### src/rtl/bme280_i2c_slave_pkg.sv
// Shared definitions for the BME280 I2C target stand-in.
// Holds the FSM state encoding, the R/W bit values and the default
// 7-bit target address (BME280 with SDO tied low).
package bme280_i2c_slave_pkg;

  typedef enum logic [3:0] {
    ST_IDLE,    // wait for START
    ST_ADDR,    // shifting address + R/W
    ST_ACK_A,   // driving address ACK
    ST_PTR,     // shifting register pointer
    ST_ACK_P,   // driving pointer ACK
    ST_WDATA,   // shifting write data
    ST_ACK_W,   // driving write-data ACK
    ST_RDATA,   // driving read data
    ST_RACK,    // SDA released, sampling master ACK/NACK
    ST_IGNORE   // not addressed / done, wait for START or STOP
  } state_e;

  localparam logic I2C_WR = 1'b0;
  localparam logic I2C_RD = 1'b1;

  localparam logic [6:0] BME280_ADDR = 7'h76;

endpackage

### src/rtl/bme280_i2c_slave_bus_monitor.sv
// I2C line conditioner: synchronizes SCL/SDA pads and produces single-cycle
// event pulses.
// Ports:
//   clk_i, rst_i        system clock, synchronous active-high reset
//   scl_i, sda_i        raw pad levels
//   sda_o               synchronized SDA level (for bit sampling)
//   scl_rise_o/fall_o   SCL edge pulses
//   start_o, stop_o     START / STOP condition pulses
module bme280_i2c_slave_bus_monitor #(
  parameter int SYNC_STAGES = 2
) (
  input  logic clk_i,
  input  logic rst_i,
  input  logic scl_i,
  input  logic sda_i,
  output logic sda_o,
  output logic scl_rise_o,
  output logic scl_fall_o,
  output logic start_o,
  output logic stop_o
);

  logic [SYNC_STAGES-1:0] scl_sync_q, sda_sync_q;
  logic                   scl_prev_q, sda_prev_q;
  logic                   scl_s, sda_s;

  assign scl_s = scl_sync_q[SYNC_STAGES-1];
  assign sda_s = sda_sync_q[SYNC_STAGES-1];

  // Idle bus is high on both lines; reset to that so no false edges appear.
  always_ff @(posedge clk_i) begin
    if (rst_i) begin
      scl_sync_q <= '1;
      sda_sync_q <= '1;
      scl_prev_q <= 1'b1;
      sda_prev_q <= 1'b1;
    end else begin
      scl_sync_q <= {scl_sync_q[SYNC_STAGES-2:0], scl_i};
      sda_sync_q <= {sda_sync_q[SYNC_STAGES-2:0], sda_i};
      scl_prev_q <= scl_s;
      sda_prev_q <= sda_s;
    end
  end

  assign sda_o      = sda_s;
  assign scl_rise_o = scl_s & ~scl_prev_q;
  assign scl_fall_o = ~scl_s & scl_prev_q;
  // SCL must be high on both sides of the SDA edge to count as START/STOP.
  assign start_o    = sda_prev_q & ~sda_s & scl_s & scl_prev_q;
  assign stop_o     = ~sda_prev_q & sda_s & scl_s & scl_prev_q;

endmodule

### src/rtl/bme280_i2c_slave.sv
// BME280 I2C target: address match, register pointer with auto-increment,
// byte reads/writes through an external register-file port.
// Ports:
//   clk_i, rst_i           system clock (>=10x SCL), sync active-high reset
//   scl_pad_i, sda_pad_i   pad levels (SCL is never driven)
//   sda_pad_o              constant 0 (open drain)
//   sda_pad_en_o           0 pulls SDA low, 1 releases it
//   reg_addr_o             register pointer
//   reg_wr_o, reg_wdata_o  one-cycle write strobe and data
//   reg_rd_o, reg_rdata_i  one-cycle read strobe; rdata captured that cycle
//   busy_o                 addressed transaction in progress
module bme280_i2c_slave
  import bme280_i2c_slave_pkg::*;
#(
  parameter logic [6:0] ADDR        = BME280_ADDR,
  parameter int         SYNC_STAGES = 2
) (
  input  logic       clk_i,
  input  logic       rst_i,
  input  logic       scl_pad_i,
  input  logic       sda_pad_i,
  output logic       sda_pad_o,
  output logic       sda_pad_en_o,
  output logic [7:0] reg_addr_o,
  output logic       reg_wr_o,
  output logic [7:0] reg_wdata_o,
  output logic       reg_rd_o,
  input  logic [7:0] reg_rdata_i,
  output logic       busy_o
);

  logic sda_s, scl_rise, scl_fall, start_det, stop_det;

  bme280_i2c_slave_bus_monitor #(.SYNC_STAGES(SYNC_STAGES)) u_mon (
    .clk_i      (clk_i),
    .rst_i      (rst_i),
    .scl_i      (scl_pad_i),
    .sda_i      (sda_pad_i),
    .sda_o      (sda_s),
    .scl_rise_o (scl_rise),
    .scl_fall_o (scl_fall),
    .start_o    (start_det),
    .stop_o     (stop_det)
  );

  state_e     state_q, state_d;
  logic [3:0] cnt_q, cnt_d;
  logic [7:0] shift_q, shift_d;
  logic       rw_q, rw_d;
  logic       sda_en_q, sda_en_d;
  logic [7:0] addr_q, addr_d;
  logic       wr_q, wr_d;
  logic [7:0] wdata_q, wdata_d;
  logic       rd_q, rd_d;
  logic       busy_q, busy_d;

  always_ff @(posedge clk_i) begin
    if (rst_i) begin
      state_q  <= ST_IDLE;
      cnt_q    <= '0;
      shift_q  <= '0;
      rw_q     <= 1'b0;
      sda_en_q <= 1'b1;
      addr_q   <= '0;
      wr_q     <= 1'b0;
      wdata_q  <= '0;
      rd_q     <= 1'b0;
      busy_q   <= 1'b0;
    end else begin
      state_q  <= state_d;
      cnt_q    <= cnt_d;
      shift_q  <= shift_d;
      rw_q     <= rw_d;
      sda_en_q <= sda_en_d;
      addr_q   <= addr_d;
      wr_q     <= wr_d;
      wdata_q  <= wdata_d;
      rd_q     <= rd_d;
      busy_q   <= busy_d;
    end
  end

  always_comb begin
    state_d  = state_q;
    cnt_d    = cnt_q;
    shift_d  = shift_q;
    rw_d     = rw_q;
    sda_en_d = sda_en_q;
    addr_d   = addr_q;
    wr_d     = 1'b0;
    wdata_d  = wdata_q;
    rd_d     = 1'b0;
    busy_d   = busy_q;

    // The read strobe cycle is the one where reg_rdata_i is valid for the
    // (possibly just incremented) pointer; take it into the shifter here.
    if (rd_q) shift_d = reg_rdata_i;

    if (start_det) begin
      state_d  = ST_ADDR;
      cnt_d    = '0;
      sda_en_d = 1'b1;
    end else if (stop_det) begin
      state_d  = ST_IDLE;
      sda_en_d = 1'b1;
      busy_d   = 1'b0;
    end else begin
      unique case (state_q)
        ST_IDLE, ST_IGNORE: ;
        // ADDR/PTR/WDATA: the SCL fall right after START arrives with
        // cnt_q==0, so only the fall after the 8th bit acts.
        ST_ADDR: begin
          if (scl_rise) begin
            shift_d = {shift_q[6:0], sda_s};
            cnt_d   = cnt_q + 4'd1;
          end else if (scl_fall && cnt_q == 4'd8) begin
            if (shift_q[7:1] == ADDR && shift_q[7:1] != 7'h00) begin
              state_d  = ST_ACK_A;
              sda_en_d = 1'b0;
              busy_d   = 1'b1;
              rw_d     = shift_q[0];
            end else begin
              state_d = ST_IGNORE;
              busy_d  = 1'b0;
            end
          end
        end
        ST_ACK_A: begin
          // Fetch the first read byte on the ACK clock so it is ready
          // well before the first data bit is driven.
          if (scl_rise && rw_q == I2C_RD) begin
            rd_d = 1'b1;
          end else if (scl_fall) begin
            cnt_d = '0;
            if (rw_q == I2C_RD) begin
              state_d  = ST_RDATA;
              sda_en_d = shift_q[7];
              shift_d  = {shift_q[6:0], 1'b0};
            end else begin
              state_d  = ST_PTR;
              sda_en_d = 1'b1;
            end
          end
        end
        ST_PTR: begin
          if (scl_rise) begin
            shift_d = {shift_q[6:0], sda_s};
            cnt_d   = cnt_q + 4'd1;
          end else if (scl_fall && cnt_q == 4'd8) begin
            addr_d   = shift_q;
            sda_en_d = 1'b0;
            state_d  = ST_ACK_P;
          end
        end
        ST_ACK_P: begin
          if (scl_fall) begin
            sda_en_d = 1'b1;
            cnt_d    = '0;
            state_d  = ST_WDATA;
          end
        end
        ST_WDATA: begin
          if (scl_rise) begin
            shift_d = {shift_q[6:0], sda_s};
            cnt_d   = cnt_q + 4'd1;
            if (cnt_q == 4'd7) begin
              wr_d    = 1'b1;
              wdata_d = {shift_q[6:0], sda_s};
            end
          end else if (scl_fall && cnt_q == 4'd8) begin
            sda_en_d = 1'b0;
            state_d  = ST_ACK_W;
          end
        end
        ST_ACK_W: begin
          if (scl_fall) begin
            sda_en_d = 1'b1;
            cnt_d    = '0;
            addr_d   = addr_q + 8'd1;
            state_d  = ST_WDATA;
          end
        end
        ST_RDATA: begin
          if (scl_rise) begin
            cnt_d = cnt_q + 4'd1;
          end else if (scl_fall) begin
            if (cnt_q == 4'd8) begin
              sda_en_d = 1'b1;
              state_d  = ST_RACK;
            end else begin
              sda_en_d = shift_q[7];
              shift_d  = {shift_q[6:0], 1'b0};
            end
          end
        end
        ST_RACK: begin
          if (scl_rise) begin
            if (!sda_s) begin
              addr_d = addr_q + 8'd1;
              rd_d   = 1'b1;
            end else begin
              state_d = ST_IGNORE;
              busy_d  = 1'b0;
            end
          end else if (scl_fall) begin
            // Still here on the fall means the master ACKed.
            state_d  = ST_RDATA;
            cnt_d    = '0;
            sda_en_d = shift_q[7];
            shift_d  = {shift_q[6:0], 1'b0};
          end
        end
        default: state_d = ST_IDLE;
      endcase
    end
  end

  assign sda_pad_o    = 1'b0;
  assign sda_pad_en_o = sda_en_q;
  assign reg_addr_o   = addr_q;
  assign reg_wr_o     = wr_q;
  assign reg_wdata_o  = wdata_q;
  assign reg_rd_o     = rd_q;
  assign busy_o       = busy_q;

endmodule

### config.mk
export PLATFORM = asap7
export DESIGN_NAME = bme280_i2c_slave
export DESIGN_NICKNAME = d
export VERILOG_FILES = /design/src/rtl/bme280_i2c_slave_pkg.sv /design/src/rtl/bme280_i2c_slave_bus_monitor.sv /design/src/rtl/bme280_i2c_slave.sv
export SDC_FILE = /design/constraint.sdc
export NUM_CORES = 1
export LEC_CHECK = 0
export ABC_AREA = 0
export BUFFER_PORTS_ARGS = -buffer_cell BUFx2_ASAP7_75t_R
export CAP_MARGIN = 25
export CORE_ASPECT_RATIO = 0.9
export CORE_MARGIN = 0.75
export CORE_UTILIZATION = 27
export CORNER = BC
export CTS_BUF_LIST = BUFx4_ASAP7_75t_R BUFx8_ASAP7_75t_R BUFx16f_ASAP7_75t_R
export CTS_CLUSTER_DIAMETER = 10
export DETAILED_ROUTE_END_ITERATION = 8
export SYNTH_ARGS = -nofsm -noshare
export SYNTH_HDL_FRONTEND = slang
export SYNTH_SLANG_ARGS = --single-unit
### constraint.sdc
# times in ps, capacitances in fF
create_clock -name clk_i -period 300 [get_ports clk_i]
set_input_delay 60 -clock clk_i [delete_from_list [all_inputs] [get_ports clk_i]]
set_output_delay 60 -clock clk_i [all_outputs]
set_load 2 [all_outputs]
== Word-level counts from Yosys, hierarchy flattened ==
Index checks and enable logic that the tools add are counted.
Widths: inputs -> output; s select.

* Bits in registers: 43
* Word-level logic and storage cells: 184

* Add/sub/neg operators: 2
* Equality and inequality tests: 54
* Multiplexer cells: 71
* Bitwise operators: 17
* Reductions and logical operators: 25

{| class="wikitable"
|+ Operators by type and width
! kind !! number
|-
| $mux 8 || 17
|-
| $mux 4 || 20
|-
| $ne 4x4->1 const B || 11
|-
| $ne 2x2->1 const B || 18
|-
| $pmux 4 s8 || 1
|-
| $pmux 8 s4 || 1
|-
| $reduce_and 15->1 || 2
|-
| $mux 1 || 26
|-
| $pmux 8 s3 || 1
|-
| $eq 4x3->1 const B || 5
|-
| $pmux 4 s4 || 1
|-
| $ne 3x3->1 const B || 5
|-
| $reduce_and 13->1 || 1
|-
| $eq 4x4->1 const B || 3
|-
| $reduce_and 6->1 || 2
|-
| $reduce_and 5->1 || 2
|-
| $not 1->1 || 9
|-
| $add 8x1->8 const B || 1
|-
| $and 1x1->1 || 8
|-
| $eq 4x2->1 const B || 2
|-
| $reduce_and 8->1 || 1
|-
| $reduce_or 2->1 || 4
|-
| $eq 7x7->1 const B || 1
|-
| $reduce_bool 7->1 || 1
|-
| other kinds (18) || 26
|}

== Logic depth before layout (Yosys ltp) ==
* Word-level depth: 8
* Depth in mapped cells: 8

== Hierarchy ==
From an unflattened synthesis, not the netlist that was laid out.

* Cells, all modules: 323
* Area, all modules: 38.841 µm²

{| class="wikitable"
|+ Modules (own cells, without submodules)
! module !! times used !! cells each !! area an instance (µm²) !! seq. area each (µm²)
|-
| bme280_i2c_slave || 1 || 302 || 35.838 || 10.789
|-
| bme280_i2c_slave_bus_monitor || 1 || 21 || 3.003 || 1.750
|}

== Worst setup path before layout ==
Ideal clock, no wire load.

* Path type: register to register
* Start: reg cnt_q[0]
* End: reg addr_q[6] (netlist: reg_addr_o[6])
* Library setup time: 10.1 ps
* Arrival time: 205.8 ps
* Required time: 289.9 ps
* Path slack: 84.2 ps
* Stages on the path, launching flop included: 9
* Path buffers: 2
* Period minus slack after synthesis: 215.8 ps
* Cells stage by stage: DFFHQNx1 > BUFx6f > NAND2x2 > OR5x1 > OR4x1 > AO21x1 > BUFx6f > OR3x1 > OA211x2

* Cells in the longest elaborated chain, start to end: 4

{| class="wikitable"
|+ Ends and longest elaborated chain
! element !! RTL line !! source
|-
| from (decl) || bme280_i2c_slave.sv:47 || <nowiki>logic [3:0] cnt_q, cnt_d;</nowiki>
|-
| from (signal assigned) || bme280_i2c_slave.sv:71 || <nowiki>cnt_q <= cnt_d;</nowiki>
|-
| $eq 4x4->1 || bme280_i2c_slave.sv:149 || <nowiki>end else if (scl_fall && cnt_q == 4'd8) begin</nowiki>
|-
| $logic_and 1x1->1 || bme280_i2c_slave.sv:149 ||
|-
| $ne 2x2->1 (no source line) || - ||
|-
| $reduce_and 8->1 (no source line) || - ||
|-
| to (signal assigned) || bme280_i2c_slave.sv:75 || <nowiki>addr_q <= addr_d;</nowiki>
|-
| to (decl) || bme280_i2c_slave.sv:51 || <nowiki>logic [7:0] addr_q, addr_d;</nowiki>
|}

No other way between the ends.
A chain may end at the register's enable or synchronous reset.

== Worst setup path in the final report ==
Ends and elaborated chain as after synthesis.

==> summary by stage <==
Run status
The run finished with clean final reports.

STA
Adding up every negative setup slack in the final design gives 0 ps. The final setup skew is 3.16 ps. Setup repair after global routing left no endpoint under its margin.

The number of hold violations in the final report is 0. Subtracting the final worst setup slack from the clock period gives 234 ps. The count of final setup violators is 0. The slew at the pin closest to its max-slew limit is 85.4 ps. Based on the critical path, the design can be clocked at up to 4.27 GHz. Dividing the final minimum period by the clock period gives 0.781. The final count of pins violating max slew is 0.

The max-slew headroom at the worst pin is 0.733.

Logic synthesis
The number of warnings issued by yosys is 1. The number of instances in the synthesized netlist is 346. After synthesis, the most frequently instantiated cells are DFFHQNx1_ASAP7_75t_R (43), INVx1_ASAP7_75t_R (42), NAND2x1_ASAP7_75t_R (34). The synthesized netlist contains 32 unique library cells. The share of the Yosys chip area taken by registers is 0.309. By area the synthesized netlist is led by DFFHQNx1_ASAP7_75t_R (31%), OA211x2_ASAP7_75t_R (8.3%), NAND2x1_ASAP7_75t_R (7.3%). The number of nets handed over by synthesis was 358. Of the post-synthesis cell area, the dominant cell type holds 0.309. The synthesized netlist occupies a cell area of 40.6 sq um. By instance count, the leading cell after synthesis is DFFHQNx1_ASAP7_75t_R. The library cell occupying the most area in the post-synthesis netlist is DFFHQNx1_ASAP7_75t_R. After synthesis the netlist holds a flip-flop and latch count of 43. In this run the mean area of a mapped cell was 0.117 sq um. For this run, asynchronously set or reset flops after synthesis account for 0.

The most used flip-flop cell after synthesis is DFFHQNx1_ASAP7_75t_R.

Routing
The number of vias per cell is 7.20. Summed over all layers, the routed wires come to 882 um. The initial detailed-routing violation count is 110. The via count of the routed design is 3275. For this run, design rule violations remaining after detail routing come to 0. The detail route stage leaves a number of antenna-violating nets equal to 0.

The routed wire length per instance is 1.94 um. The pre-antenna-repair detailed-routing pass consisted of 4 iterations.

Clock network
The CTS H-tree depth is 2. The clock passes through at most 2 buffers. After clock tree synthesis, the clock-pin slew on the worst setup and hold paths is 20 ps. The number of setup buffers added after CTS is 0.

TritonCTS built the clock tree. Counting the buffers created by CTS gives 5. The tree built by TritonCTS fans out to 43 sinks.

The number of instances resized during post-cts repair is 0. The clock root buffer master is BUFx4_ASAP7_75t_R. In this run, post-CTS hold repair placed 0 buffers. The clock latency at the later pin of the worst-skew pair is 44 ps.

Die
The total die area is 190 sq um. In this run the vertical extent of the chip is 13.1 um. For this configuration, the core starts out at a cell density of 0.278.

The floorplan has 42 rows. In this run the standard cell core region covers 146 sq um. The width of the die is 14.4 um. 33 I/O pins were placed.

Setup path
STA classifies the critical path endpoint as a flop. The worst setup path is launched from a flop. The critical path start-end classification is reg -> reg.

The highest net fanout along the worst path is 9. The slack of the worst reg-to-reg path is 66 ps. The required time at the worst-slack endpoint is 343 ps. At the worst endpoint, the arrival time is 277 ps.

Pwr
The standby leakage power is 29.8 nW. The highest ir drop seen on vdd is 5360 uV. Dividing total power by cell area gives a power density of 22300 mW/mm^2.

Placed design
The sum of net half-perimeters after detailed placement is 671 um. The final weighted congestion in routability-driven placement is 0.607. In this run, placement finished with an instance count of 447. Input and output buffers added on the ports amount to 31.

GRT
Global routing finished with a remaining overflow of 0. The first global-routing pass estimated 1390 um of wire. The largest net degree at the start of global routing is 21. Across every metal layer, demand over resource in global routing totals 0.0559.

The via count of the first global-routing pass is 2896.

Finish
Of the cells placed in the final design, the portion with a size suffix greater than 1 is 0.329. The finished layout holds 455 standard cells, fillers aside. The repair_antennas step left the layout with diodes totalling 0. The final net count is 382. Relative to the synthesized area, the layout overhead comes to 11.0%.

Hold path
The path type of the worst min-delay path is in -> reg.

Flow run
The tool flagged a number of max-cap violations equal to 0.
[area by class of cell]
class / count / area, sq um
fill: 695 / 101
multi-input combinational: 237 / 24.2
sequential: 43 / 12.5
timing repair buffer: 39 / 2.96
tap: 84 / 2.45
inverter: 43 / 1.95
clock buffer: 6 / 0.831
clock inverter: 2 / 0.146
tie: 1 / 0.0437
[kinds of logic after synthesis]
group	synth area share
AOI/OAI and AO/OA	0.316
xor gates and xnor gates	0.00790
buffers and inverters	0.0955
DFF	0.309
other	0.00108
and+or+nand+nor	0.271
[routing by layer]
metal  track usage  wire length (um)
M5          0.0142                21
M4          0.0196                82
M7               0                 0
M3           0.102               408
M2           0.137               369
M6               0                 0
[cell usage in the layout, fill, tap and decap left out, types with 2 or more instances in the layout]
cell type             instances
AND2x2_ASAP7_75t_R           20
AND3x1_ASAP7_75t_R           17
AND4x1_ASAP7_75t_R            4
AO21x1_ASAP7_75t_R           32
AO221x1_ASAP7_75t_R           5
AO22x1_ASAP7_75t_R            3
AO32x1_ASAP7_75t_R           10
AOI211x1_ASAP7_75t_R          4
AOI21x1_ASAP7_75t_R           7
BUFx2_ASAP7_75t_R            31
BUFx3_ASAP7_75t_R             8
BUFx4_ASAP7_75t_R             5
DFFHQNx1_ASAP7_75t_R         43
INVx1_ASAP7_75t_R            42
INVx3_ASAP7_75t_R             2
NAND2x1_ASAP7_75t_R          34
NOR2x1_ASAP7_75t_R            8
NOR3x1_ASAP7_75t_R            2
OA211x2_ASAP7_75t_R          29
OA21x2_ASAP7_75t_R           14
OAI21x1_ASAP7_75t_R           9
OR2x2_ASAP7_75t_R             6
OR3x1_ASAP7_75t_R            15
OR4x1_ASAP7_75t_R             9
OR5x1_ASAP7_75t_R             3
[state kept, by name (all words and copies together) (netlist names), 2 cells and up]
| name | count |
|---|---|
| u_mon.scl_sync_q | 2 |
| state_q | 4 |
| reg_wdata_o | 8 |
| u_mon.sda_sync_q | 2 |
| shift_q | 8 |
| cnt_q | 4 |
| reg_addr_o | 8 |
[path summary, 6_finish.rpt]
check / from / to / cells after the start
hold reg to reg: u_mon.sda_sync_q[0] / u_mon.sda_sync_q[1] / 1
hold / removal: sda_pad_i / u_mon.sda_sync_q[0] / 2
setup reg to reg: cnt_q[0] / reg_addr_o[6] / 6
setup / recovery: cnt_q[0] / reg_addr_o[6] / 6
[through the flow]
step	hold slack, ps	instance area, sq um	power, mW	util	setup slack [ps]
finish	28.4	45.1	1.00	0.308	65.7
global route	26.7	45.1	1.04	0.308	59.4
CTS	27.6	45.1	1.01	0.308	66.8
detailed placement	30.9	44.1	0.857	0.301	63.0
global placement	30.6	44.1	0.856	0.301	64.0
floorplan	30.4	40.6	0.802	-	84.2
[report_power, final]
group / total, mW / internal (mW) / switching [mW]
clock network: 0.153 / 0.0735 / 0.0791
logic: 0.544 / 0.259 / 0.284
registers: 0.308 / 0.269 / 0.0393
total: 1.00 / 0.602 / 0.403
[worst max-delay path, stage by stage (launching register included)]
cell and delay (ps):
DFFHQNx1_ASAP7_75t_R 63, NAND2x2_ASAP7_75t_R 8, OR5x1_ASAP7_75t_R 41, OR4x1_ASAP7_75t_R 34
AO21x1_ASAP7_75t_R 34, OR3x1_ASAP7_75t_R 26, OA211x2_ASAP7_75t_R 25
(Power assumes the default switching activity.)
